$ cat src/rtl/exec_run_ctrl.sv
// Run sequencer for the 3-bit execute datapath: serial A/B/C load, run release,
// output capture FIFO for the host and a saturating cycle watchdog.
module exec_run_ctrl #(
    parameter int unsigned REG_WIDTH  = 48,
    parameter int unsigned FIFO_DEPTH = 16,
    parameter int unsigned CYC_W      = 20
) (
    input  logic             clk,
    input  logic             rst,
    input  logic             cmd_start,
    input  logic             load_valid,
    input  logic [2:0]       load_data,
    output logic             load_ready,
    output logic             init_regs,
    output logic             a_bit,
    output logic             b_bit,
    output logic             c_bit,
    output logic             core_enable,
    input  logic             halt_ex,
    input  logic             out_valid_in,
    input  logic [2:0]       reg_out_in,
    output logic [2:0]       out_data,
    output logic             out_avail,
    input  logic             out_pop,
    output logic             overflow,
    output logic             timeout,
    output logic             busy,
    output logic             done,
    output logic [CYC_W-1:0] cycle_count
);

    localparam int unsigned BEAT_W = $clog2(REG_WIDTH + 1);
    localparam int unsigned PTR_W  = $clog2(FIFO_DEPTH);

    localparam logic [1:0] S_IDLE = 2'd0;
    localparam logic [1:0] S_LOAD = 2'd1;
    localparam logic [1:0] S_RUN  = 2'd2;
    localparam logic [1:0] S_DONE = 2'd3;

    localparam logic [CYC_W-1:0]  CYC_MAX   = '1;
    localparam logic [BEAT_W-1:0] LAST_BEAT = BEAT_W'(REG_WIDTH - 1);

    logic [1:0]        r_state;
    logic [1:0]        w_state_nxt;
    logic [BEAT_W-1:0] r_beat;
    logic [CYC_W-1:0]  r_cyc;
    logic              r_overflow;
    logic              r_timeout;
    logic [PTR_W:0]    r_wr_ptr;
    logic [PTR_W:0]    r_rd_ptr;
    logic [2:0]        r_mem [FIFO_DEPTH];

    logic w_in_load;
    logic w_in_run;
    logic w_start_ok;
    logic w_beat_ok;
    logic w_last_beat;
    logic w_wd_exp;
    logic w_empty;
    logic w_full;
    logic w_pop;
    logic w_cap;
    logic w_push;
    logic w_drop;

    assign w_in_load   = (r_state == S_LOAD);
    assign w_in_run    = (r_state == S_RUN);
    assign w_start_ok  = cmd_start && ((r_state == S_IDLE) || (r_state == S_DONE));
    assign w_beat_ok   = w_in_load && load_valid;
    assign w_last_beat = w_beat_ok && (r_beat == LAST_BEAT);
    assign w_wd_exp    = (r_cyc == CYC_MAX);

    // Extra pointer MSB distinguishes full from empty when the low bits match.
    assign w_empty = (r_wr_ptr == r_rd_ptr);
    assign w_full  = (r_wr_ptr[PTR_W] != r_rd_ptr[PTR_W]) &&
                     (r_wr_ptr[PTR_W-1:0] == r_rd_ptr[PTR_W-1:0]);
    assign w_pop   = out_pop && !w_empty;
    assign w_cap   = w_in_run && out_valid_in;
    assign w_push  = w_cap && (!w_full || w_pop);
    assign w_drop  = w_cap && w_full && !w_pop;

    // Next-state logic
    always_comb begin
        w_state_nxt = r_state;
        case (r_state)
            S_IDLE, S_DONE: if (cmd_start) w_state_nxt = S_LOAD;
            S_LOAD:         if (w_last_beat) w_state_nxt = S_RUN;
            S_RUN:          if (halt_ex || w_wd_exp) w_state_nxt = S_DONE;
            default:        w_state_nxt = S_IDLE;
        endcase
    end

    // State, counters, sticky flags and FIFO pointers
    always_ff @(posedge clk) begin
        if (rst) begin
            r_state    <= S_IDLE;
            r_beat     <= '0;
            r_cyc      <= '0;
            r_overflow <= 1'b0;
            r_timeout  <= 1'b0;
            r_wr_ptr   <= '0;
            r_rd_ptr   <= '0;
        end else begin
            r_state <= w_state_nxt;
            if (w_start_ok) begin
                r_beat     <= '0;
                r_cyc      <= '0;
                r_overflow <= 1'b0;
                r_timeout  <= 1'b0;
                r_wr_ptr   <= '0;
                r_rd_ptr   <= '0;
            end else begin
                if (w_beat_ok) r_beat <= r_beat + 1'b1;
                if (w_in_run && !w_wd_exp) r_cyc <= r_cyc + 1'b1;
                if (w_drop) r_overflow <= 1'b1;
                // Halt in the expiry cycle takes priority over the watchdog.
                if (w_in_run && w_wd_exp && !halt_ex) r_timeout <= 1'b1;
                if (w_pop) r_rd_ptr <= r_rd_ptr + 1'b1;
                if (w_push) r_wr_ptr <= r_wr_ptr + 1'b1;
            end
        end
    end

    // FIFO storage; contents are only observable through the pointers
    always_ff @(posedge clk) begin
        if (w_push) r_mem[r_wr_ptr[PTR_W-1:0]] <= reg_out_in;
    end

    assign load_ready  = w_in_load;
    assign init_regs   = w_beat_ok;
    assign a_bit       = w_in_load && load_data[0];
    assign b_bit       = w_in_load && load_data[1];
    assign c_bit       = w_in_load && load_data[2];
    assign core_enable = w_in_run;
    assign out_avail   = !w_empty;
    assign out_data    = w_empty ? 3'b000 : r_mem[r_rd_ptr[PTR_W-1:0]];
    assign overflow    = r_overflow;
    assign timeout     = r_timeout;
    assign busy        = w_in_load || w_in_run;
    assign done        = (r_state == S_DONE);
    assign cycle_count = r_cyc;

endmodule
$ cat config.mk
export PLATFORM = asap7
export DESIGN_NAME = exec_run_ctrl
export DESIGN_NICKNAME = d
export VERILOG_FILES = /design/src/rtl/exec_run_ctrl.sv
export SDC_FILE = /design/constraint.sdc
export NUM_CORES = 1
export LEC_CHECK = 0
export BUFFER_PORTS_ARGS = -buffer_cell BUFx2_ASAP7_75t_R
export CORE_MARGIN = 1
export CORE_UTILIZATION = 45
export CORNER = BC
export DETAILED_ROUTE_END_ITERATION = 8
export GPL_TIMING_DRIVEN = 0
export HOLD_SLACK_MARGIN = 6.0
export PLACE_DENSITY_LB_ADDON = 0.08
export SLEW_MARGIN = 20
export SYNTH_ARGS = -nofsm -noshare
export SYNTH_HDL_FRONTEND = slang
export SYNTH_SLANG_ARGS = --single-unit
$ cat constraint.sdc
# times in ps, capacitances in fF
create_clock -name clk -period 280 [get_ports clk]
set_clock_uncertainty 20 [all_clocks]
set_input_delay 70 -clock clk [delete_from_list [all_inputs] [get_ports clk]]
set_output_delay 70 -clock clk [all_outputs]
set_load 3 [all_outputs]
==> results of run 1 <==
-- Yosys cell counts, types with 6 or more instances --
library cell,instances
DFFHQNx1,92
INVx1,90
AND3x1,70
AO21x1,41
NAND2x1,37
OA211x2,28
AO21x2,23
BUFx2,16
OR4x1,16
AND2x2,15
OR3x1,14
NAND2x2,13
OAI21x1,13
NOR2x1,11
OA21x2,10
AOI21x1,9
XNOR2x2,9
BUFx6f,8
OR2x2,6
-- state kept, by name, summed over array words and instances (netlist names), named ones only --
register / flops
r_rd_ptr: 5
cycle_count: 20
r_mem: 48
r_state: 2
r_beat: 6
timeout: 1
r_wr_ptr: 5
overflow: 1
-- stage by stage --
stage          TNS, ps  total power [mW]  hold slack, ps  worst slack (ps)
6_report          -103             0.831            8.68             -34.3
4_1_cts           -109             0.834            6.91             -34.7
5_1_grt           -136             0.850            6.16             -42.1
3_5_place_dp     -50.4             0.558            19.6             -20.6
3_3_place_gp     -49.9             0.558            19.0             -19.9
2_1_floorplan        0             0.544            17.1              11.4
-- worst max-delay path by stage --
| stage | endpoint | depth (start not counted) | start |
|---|---|---|---|
| after floorplan | out_data[1] | 7 | register |
| final | out_data[1] | 8 | register |
| after global routing | out_data[2] | 7 | register |
| after detailed placement | out_data[1] | 8 | register |
| after global placement | out_data[1] | 8 | register |
| after CTS | out_data[1] | 8 | register |
-- cells by family after synthesis --
kind of cell	Yosys count	share of synthesized area
AO/OA/AOI/OAI	126	0.190
flip-flops	92	0.389
XOR/XNOR	15	0.0351
buffers and inverters	125	0.115
AND/OR/NAND/NOR	197	0.272
-- what timing repair did --
item / 4_1_cts / 5_1_grt
setup buffers: 12 / 2
hold buffers: 0 / 0
endpoints found under the setup margin: 5 / 6
resized for setup: 42 / 2
pin swaps: 7 / 4
gates cloned: 2 / 0
-- final cells by class --
cell class,count,area (um^2),share of cell area
Buffer,34,4.62,0.0584
Tap cell,90,2.62,0.0332
Clock buffer,14,1.41,0.0179
Timing Repair Buffer,62,5.10,0.0645
Inverter,90,3.97,0.0501
Clock inverter,2,0.204,0.00258
Sequential cell,92,26.9,0.340
Multi-Input combinational cell,338,34.3,0.433
-- layer usage --
metal  vias to the layer above  global-route usage  part of all wire
M5                           0              0.0251             0.020
M3                         207               0.172              0.50
M7                           -                   0                 0
M6                           0                   0                 0
M2                        2662               0.191              0.42
M1                        1989                   -                 -
M4                          27              0.0229             0.065
-- report_power, final --
part / leakage [nW] / internal (mW) / total (mW) / switching [mW]
registers: 15.4 / 0.495 / 0.496 / 0.00152
clock network: 1.20 / 0.118 / 0.293 / 0.175
logic: 42.1 / 0.0182 / 0.0421 / 0.0239
==> impl_metrics.json, run 1 <==
{
  "critPathBufInv": 4,
  "gp_congestion": 0.567,
  "postSynthCellCount": 555,
  "avgSynthCellArea_um2": 0.124,
  "placed_cells": 691,
  "tightest_slew_ps": 58.2,
  "drt_wl_total_um": 1410,
  "die_y_um": 14.4,
  "rows": 45,
  "power.static_leakage_nw": 58.6,
  "yosys.area.top_type": "DFFHQNx1",
  "drive_above_1_share": 0.364,
  "ys_warn_count": 1,
  "cts_root_buffer": "BUFx4",
  "setup_viol": 4,
  "grt_start_max_net_pins": 15,
  "post-route-util": 0.529,
  "fillers": 845,
  "async_flop_share": 0,
  "syn2layout_area_growth_pct": 14.7,
  "layout_min_cycle_time_ps": 314,
  "slowest_delay_ps": 41,
  "final_cell_mix": "INVx1, DFFHQNx1, AND3x1, BUFx2, AO21x1",
  "r2r-start": "r_wr_ptr[2]",
  "synth_cell_type_count": 34,
  "grt_pass1_wl_um": 2240,
  "drt_pass1_iterations": 3,
  "die_w_um": 14.4,
  "vias": 4885,
  "numCtsBuffers": 9,
  "clkTransAtPathRegs_ps": 21,
  "m4_length_um": 92,
  "fin_cells": 722,
  "crit_slowest_cell": "DFFHQNx1",
  "drt_drc_violations_left": 0,
  "synth-seq-area-share": 0.389,
  "route.detailed.wl_per_inst_um": 1.95,
  "ys.flop_type": "DFFHQNx1",
  "crit_top_cell": "BUFx6f",
  "vdd_ir_drop_max_mv": 3.00,
  "syn_area_um2": 69.0,
  "path_delay_family": "buffers and inverters",
  "arrival_ps": 224,
  "path_cells": "BUFx6f > BUFx12f > INVx2 > OA211x2 > OR4x1 > AND3x1 > OA21x2 > BUFx6f",
  "synth_area_leaders": "DFFHQNx1, AND3x1, INVx1, AO21x1, OA211x2",
  "hold_start": "rst",
  "wl_m3_um": 701,
  "cts_tree": "done",
  "failed_checks": "negative setup slack",
  "grt_pass1_vias": 4589,
  "place_area_um2": 75.0,
  "status": "finished with violations",
  "reg2reg_depth": 8,
  "ys_seq_elements": 92,
  "crit_path_max_fanout": 6,
  "synth_top_area_frac": 0.389,
  "htree_levels": 3,
  "syn_nets": 568,
  "clkLatencyLatePin_ps": 50,
  "hpwlAfterDp_um": 1020,
  "stdcell_area_um2": 79.1,
  "p_per_area_nw_per_um2": 10500,
  "holdCritPathClass": "primary input to register",
  "hold_depth": 2,
  "maxSlewViolCount": 0,
  "critical_path_required_ps": 190,
  "drtAntennaViolNets": 0,
  "hold_viol": 0,
  "setup_ws_ps": -34.3,
  "io_buffers": 46,
  "m2Wirelength_um": 587,
  "worst-setup-path-type": "register to output pin",
  "r2r_slack_ps": 39,
  "grt-ovfl-total": 0,
  "track_usage": 0.0845,
  "fin_crit_sh": 1.12,
  "clock_path_buffers": 2,
  "io_pins": 47,
  "slew_headroom": 0.818,
  "initial_utilization": 0.461,
  "vias_per_cell": 6.77,
  "core_um2": 150,
  "timing.fmax_ghz": 3.18,
  "rsz0062_at_grt": "true",
  "die_area_um2": 207,
  "maxCapViolCount": 0,
  "clock-sinks": 92,
  "nNetsFinal": 640,
  "whs_endpoint": "r_state[0]",
  "cp-start-kind": "register",
  "first_iter_violations": 88,
  "cp-end-kind": "output pin",
  "diodes": 0
}
Note: power is estimated with default switching activity, not from simulation.
==> inputs of run 2 (changes only) <==
--- a/config.mk
+++ b/config.mk
@@ -13,6 +13,7 @@
 export GPL_TIMING_DRIVEN = 0
 export HOLD_SLACK_MARGIN = 6.0
 export PLACE_DENSITY_LB_ADDON = 0.08
+export RECOVER_POWER = 25
 export SLEW_MARGIN = 20
 export SYNTH_ARGS = -nofsm -noshare
 export SYNTH_HDL_FRONTEND = slang
==> run 2 against run 1 <==
  * The run still ends with negative setup slack unresolved
  * Die area unchanged
  * Cell area decreased by 0.17%
  * Highest routed layer unchanged
  * Count of clock-buffer cells in the layout stayed put
  * Sequential share of layout area rose by 0.056 points
  * Non-clock buffer count unchanged
  * Global-route usage did not move
  * Worst setup slack about the same
  * Clock power is essentially flat
  * First-iteration DRC count up 3.4%
  * Largest cell class unchanged
  * Core utilization down 0.088 points
==> impl_metrics.json, run 2 (synthesis gave the netlist of run 1 again) <==
{
  "initial_utilization": 0.461,
  "first_iter_violations": 91,
  "tightest_slew_ps": 59.4,
  "maxCapViolCount": 0,
  "fin_setup_tns_ps": -103,
  "drtAntennaViolNets": 0,
  "timing.fmax_ghz": 3.18,
  "grt-ovfl-total": 0,
  "layout_min_cycle_time_ps": 314,
  "core_um2": 150,
  "vias": 4896,
  "hpwlAfterDp_um": 1020,
  "die_y_um": 14.4,
  "slew_headroom": 0.815,
  "syn2layout_area_growth_pct": 14.5,
  "crit_path_max_fanout": 6,
  "numCtsBuffers": 9,
  "grt_pass1_wl_um": 2240,
  "status": "finished with violations",
  "fin_cells": 722,
  "placed_cells": 691,
  "io_pins": 47,
  "gp_congestion": 0.567,
  "largest_reg_flops": 48,
  "clock_path_buffers": 2,
  "worst-setup-path-type": "register to output pin",
  "critical_path_required_ps": 190,
  "cts_tree": "done",
  "reg2reg_depth": 8,
  "drt_wl_total_um": 1410,
  "failed_checks": "negative setup slack",
  "setup_ws_ps": -34.3,
  "track_usage": 0.0845,
  "holdCritPathClass": "primary input to register",
  "die_w_um": 14.4,
  "drt_drc_violations_left": 0,
  "nNetsFinal": 640,
  "route.detailed.wl_per_inst_um": 1.96,
  "r2r_slack_ps": 39,
  "r2r-start": "r_wr_ptr[2]",
  "whs_endpoint": "r_state[0]",
  "vias_per_cell": 6.78,
  "htree_levels": 3,
  "clkTransAtPathRegs_ps": 21,
  "rsz0062_at_grt": "true",
  "clkLatencyLatePin_ps": 50,
  "diodes": 0,
  "final_cell_mix": "INVx1, DFFHQNx1, AND3x1, BUFx2, AO21x1",
  "clock-sinks": 92,
  "grt_pass1_vias": 4589,
  "hold_viol": 0,
  "power.static_leakage_nw": 58.3,
  "drt_pass1_iterations": 3,
  "cp-start-kind": "register",
  "arrival_ps": 224,
  "hold_depth": 2,
  "hold_start": "rst",
  "maxSlewViolCount": 0,
  "cts_root_buffer": "BUFx4",
  "setup_viol": 4,
  "die_area_um2": 207,
  "fin_crit_sh": 1.12,
  "vdd_ir_drop_max_mv": 3.00,
  "rows": 45,
  "drive_above_1_share": 0.364,
  "grt_start_max_net_pins": 15,
  "cts_hold_buffers": 0,
  "cp-end-kind": "output pin",
  "io_buffers": 46,
  "p_per_area_nw_per_um2": 10500
}
==> run 2: changes by cell type in the layout (fill, tap and decap cells not counted) <==
| cell | change |
|---|---|
| BUFx4f | -1 |
| BUFx6f | -1 |
| BUFx2 | +3 |
| BUFx3 | -1 |
==> run 2: report_power, final <==
part / internal, mW / switching (mW)
sequential: 0.495 / 0.00152
combinational: 0.0182 / 0.0239
clock: 0.118 / 0.175
total: 0.631 / 0.201
==> run 2: area by class of cell <==
| class | instances | area (um^2) |
|---|---|---|
| Clock inverter | 2 | 0.204 |
| Tap cell | 90 | 2.62 |
| Buffer | 34 | 4.51 |
| Timing Repair Buffer | 62 | 5.09 |
| Sequential cell | 92 | 26.9 |
| Inverter | 90 | 3.97 |
| Clock buffer | 14 | 1.41 |
| Fill cell | 848 | 70.6 |
| Multi-Input combinational cell | 338 | 34.3 |
==> run 2: worst max-delay path, stage by stage (launching register included) <==
cell	delay (ps)
DFFHQNx1	41
BUFx6f	17
BUFx12f	16
INVx2	5
OA211x2	24
OR4x1	28
AND3x1	14
OA21x2	13
BUFx6f	13
==> run 2: layer usage <==
metal / wire length, um / share of wire / global-route usage
M2: 586 / 0.42 / 0.191
M3: 703 / 0.50 / 0.172
M4: 93 / 0.066 / 0.0229
M5: 28 / 0.020 / 0.0251
M6: 0 / 0 / 0
M7: 0 / 0 / 0
==> run 2: timing repair <==
item | in CTS | in global routing
pin swaps | 7 | 4
gates cloned | 2 | 0
setup endpoints to repair | 5 | 6
resized for setup | 42 | 2
hold endpoints to repair | 0 | 0
setup buffers | 12 | 2
==> run 2: metrics by stage <==
stage	power, mW	hold WS (ps)	util	cell area, um^2	setup slack [ps]
floorplan	0.544	17.1	-	69.0	11.4
global placement	0.558	19.0	0.501	75.0	-19.9
detailed placement	0.558	19.6	0.501	75.0	-20.6
CTS	0.834	6.91	0.528	79.0	-34.7
global route	0.850	6.16	0.528	79.0	-42.1
finish	0.831	8.71	0.528	79.0	-34.3
==> run 2: worst max-delay path by stage <==
stage                   from           to  slack (ps)  depth (start not counted)
floorplan           register  out_data[1]          11                          7
global route        register  out_data[2]         -42                          7
finish              register  out_data[1]         -34                          8
CTS                 register  out_data[1]         -35                          8
global placement    register  out_data[1]         -20                          8
detailed placement  register  out_data[1]         -21                          8
==> inputs of run 3 (changes only) <==
--- a/config.mk
+++ b/config.mk
@@ -7,7 +7,7 @@
 export LEC_CHECK = 0
 export BUFFER_PORTS_ARGS = -buffer_cell BUFx2_ASAP7_75t_R
 export CORE_MARGIN = 1
-export CORE_UTILIZATION = 45
+export CORE_UTILIZATION = 60
 export CORNER = BC
 export DETAILED_ROUTE_END_ITERATION = 8
 export GPL_TIMING_DRIVEN = 0
==> run 3 against run 2 <==
  * The run still ends with negative setup slack unresolved
  * Cell area about the same
  * Routed wire length is 5.8% lower
  * Die area fell by 22%
  * Register-to-register slack lost 6 ps
  * Sequential share of layout area about the same
  * Global-route usage rose by 1.8 points
  * First-iteration DRC count decreased by 4.4%
  * Power grew 3.5%
  * Maximum frequency is 0.30% higher
  * Non-clock buffer count increased by 3
  * Worst setup slack gained 0.94 ps
  * Critical endpoint unchanged
  * Largest power group unchanged
==> impl_metrics.json, run 3 (synthesis gave the netlist of run 1 again) <==
{
  "core_um2": 113,
  "vias_per_cell": 6.83,
  "worst-setup-path-type": "register to output pin",
  "cts_root_buffer": "BUFx4",
  "layout_min_cycle_time_ps": 313,
  "post-route-util": 0.702,
  "timing.fmax_ghz": 3.19,
  "power_mw": 0.860,
  "wl_m3_um": 684,
  "grt_pass1_vias": 4683,
  "setup_ws_ps": -33.4,
  "status": "finished with violations",
  "grt_start_max_net_pins": 16,
  "clkTransAtPathRegs_ps": 21,
  "drt_drc_violations_left": 0,
  "final-seq-area_um2": 26.9,
  "r2r_slack_ps": 33,
  "clock-sinks": 92,
  "fin_crit_sh": 1.12,
  "placed_cells": 679,
  "cp-end-kind": "output pin",
  "vdd_ir_drop_max_mv": 7.11,
  "r2r-start": "r_wr_ptr[4]",
  "drtAntennaViolNets": 0,
  "maxSlewViolCount": 0,
  "rows": 39,
  "slew_headroom": 0.831,
  "grt_pass1_wl_um": 2160,
  "tightest_slew_ps": 54.2,
  "crit_path_max_fanout": 8,
  "initial_utilization": 0.613,
  "cp-start-kind": "register",
  "cts_hold_buffers": 0,
  "first_iter_violations": 87,
  "m2Wirelength_um": 490,
  "gp_congestion": 0.563,
  "syn2layout_area_growth_pct": 14.6,
  "hpwlAfterDp_um": 960,
  "die_y_um": 12.7,
  "clkLatencyLatePin_ps": 49,
  "failed_checks": "negative setup slack",
  "multi_input_area_um2": 34.3,
  "largest_reg_flops": 48,
  "reg2reg_depth": 8,
  "hold_start": "rst",
  "nNetsFinal": 643,
  "grt-ovfl-total": 0,
  "arrival_ps": 223,
  "route.detailed.wl_per_inst_um": 1.87,
  "critical_path_required_ps": 190,
  "drt_wl_total_um": 1330,
  "hold_viol": 0,
  "setup_viol": 4,
  "io_pins": 47,
  "p_per_area_nw_per_um2": 10900,
  "die_area_um2": 162,
  "io_buffers": 46,
  "maxCapViolCount": 0,
  "track_usage": 0.102,
  "htree_levels": 3,
  "drt_pass1_iterations": 4,
  "diodes": 0,
  "drive_above_1_share": 0.364,
  "fillers": 637,
  "final_cell_mix": "INVx1, DFFHQNx1, AND3x1, BUFx2, AO21x1",
  "numCtsBuffers": 9,
  "power.static_leakage_nw": 58.9,
  "m4_length_um": 127,
  "clock_path_buffers": 2,
  "rsz0062_at_grt": "true",
  "holdCritPathClass": "primary input to register",
  "die_w_um": 12.7,
  "cts_tree": "done",
  "crit_end": "out_data[1]",
  "fin_cells": 713,
  "vias": 4867
}
==> run 3: area by class of cell <==
class | count | share of cell area
Buffer | 34 | 0.0565
Clock buffer | 12 | 0.0190
Clock inverter | 4 | 0.00443
Inverter | 90 | 0.0500
Multi-Input combinational cell | 338 | 0.434
Sequential cell | 92 | 0.340
Tap cell | 78 | 0.0288
Timing Repair Buffer | 65 | 0.0673
==> run 3: timing repair <==
action | in CTS | in global routing
cloned | 2 | 0
setup buffers | 13 | 4
pin swaps | 11 | 9
gates resized for setup | 37 | 3
setup endpoints to repair | 5 | 9
==> run 3: worst min path at each step <==
stage	endpoint	cells past startpoint
after CTS	r_state[0]	2
final	r_state[0]	2
after detailed placement	cycle_count[19]	1
after global placement	cycle_count[19]	1
after floorplan	cycle_count[19]	1
after global routing	r_state[0]	2
==> run 3: where the power goes <==
group / switching (mW) / internal (mW) / total, mW
Clock: 0.179 / 0.143 / 0.322
Sequential: 0.00151 / 0.495 / 0.496
Combinational: 0.0237 / 0.0182 / 0.0419
Total: 0.204 / 0.656 / 0.860
==> run 3: worst max-delay path, cell delays in order, from the launching register on <==
cell and delay [ps]:
DFFHQNx1 40, BUFx6f 19, BUFx12f 16, BUFx12f 13
OA211x2 21, AO21x1 17, AO21x1 15, OA21x2 18
BUFx6f 13
==> run 3: stage by stage <==
stage               setup WS (ps)  instance area, um^2  hold WS, ps  setup TNS, ps
floorplan                    11.4                 69.0         17.1              0
CTS                         -33.9                 78.9         6.78           -108
global route                -40.0                 79.0         6.19           -133
finish                      -33.4                 79.0         8.76           -105
global placement            -15.8                 74.6         19.0          -34.0
detailed placement          -15.8                 74.6         19.6          -35.2
==> run 3: metal layers <==
metal / part of all wire / GRT usage / vias to the layer above
M7: 0 / 0 / -
M6: 0.0015 / 0 / 0
M5: 0.018 / 0.0212 / 2
M4: 0.095 / 0.0398 / 31
M3: 0.51 / 0.219 / 266
M2: 0.37 / 0.217 / 2572
M1: - / - / 1996
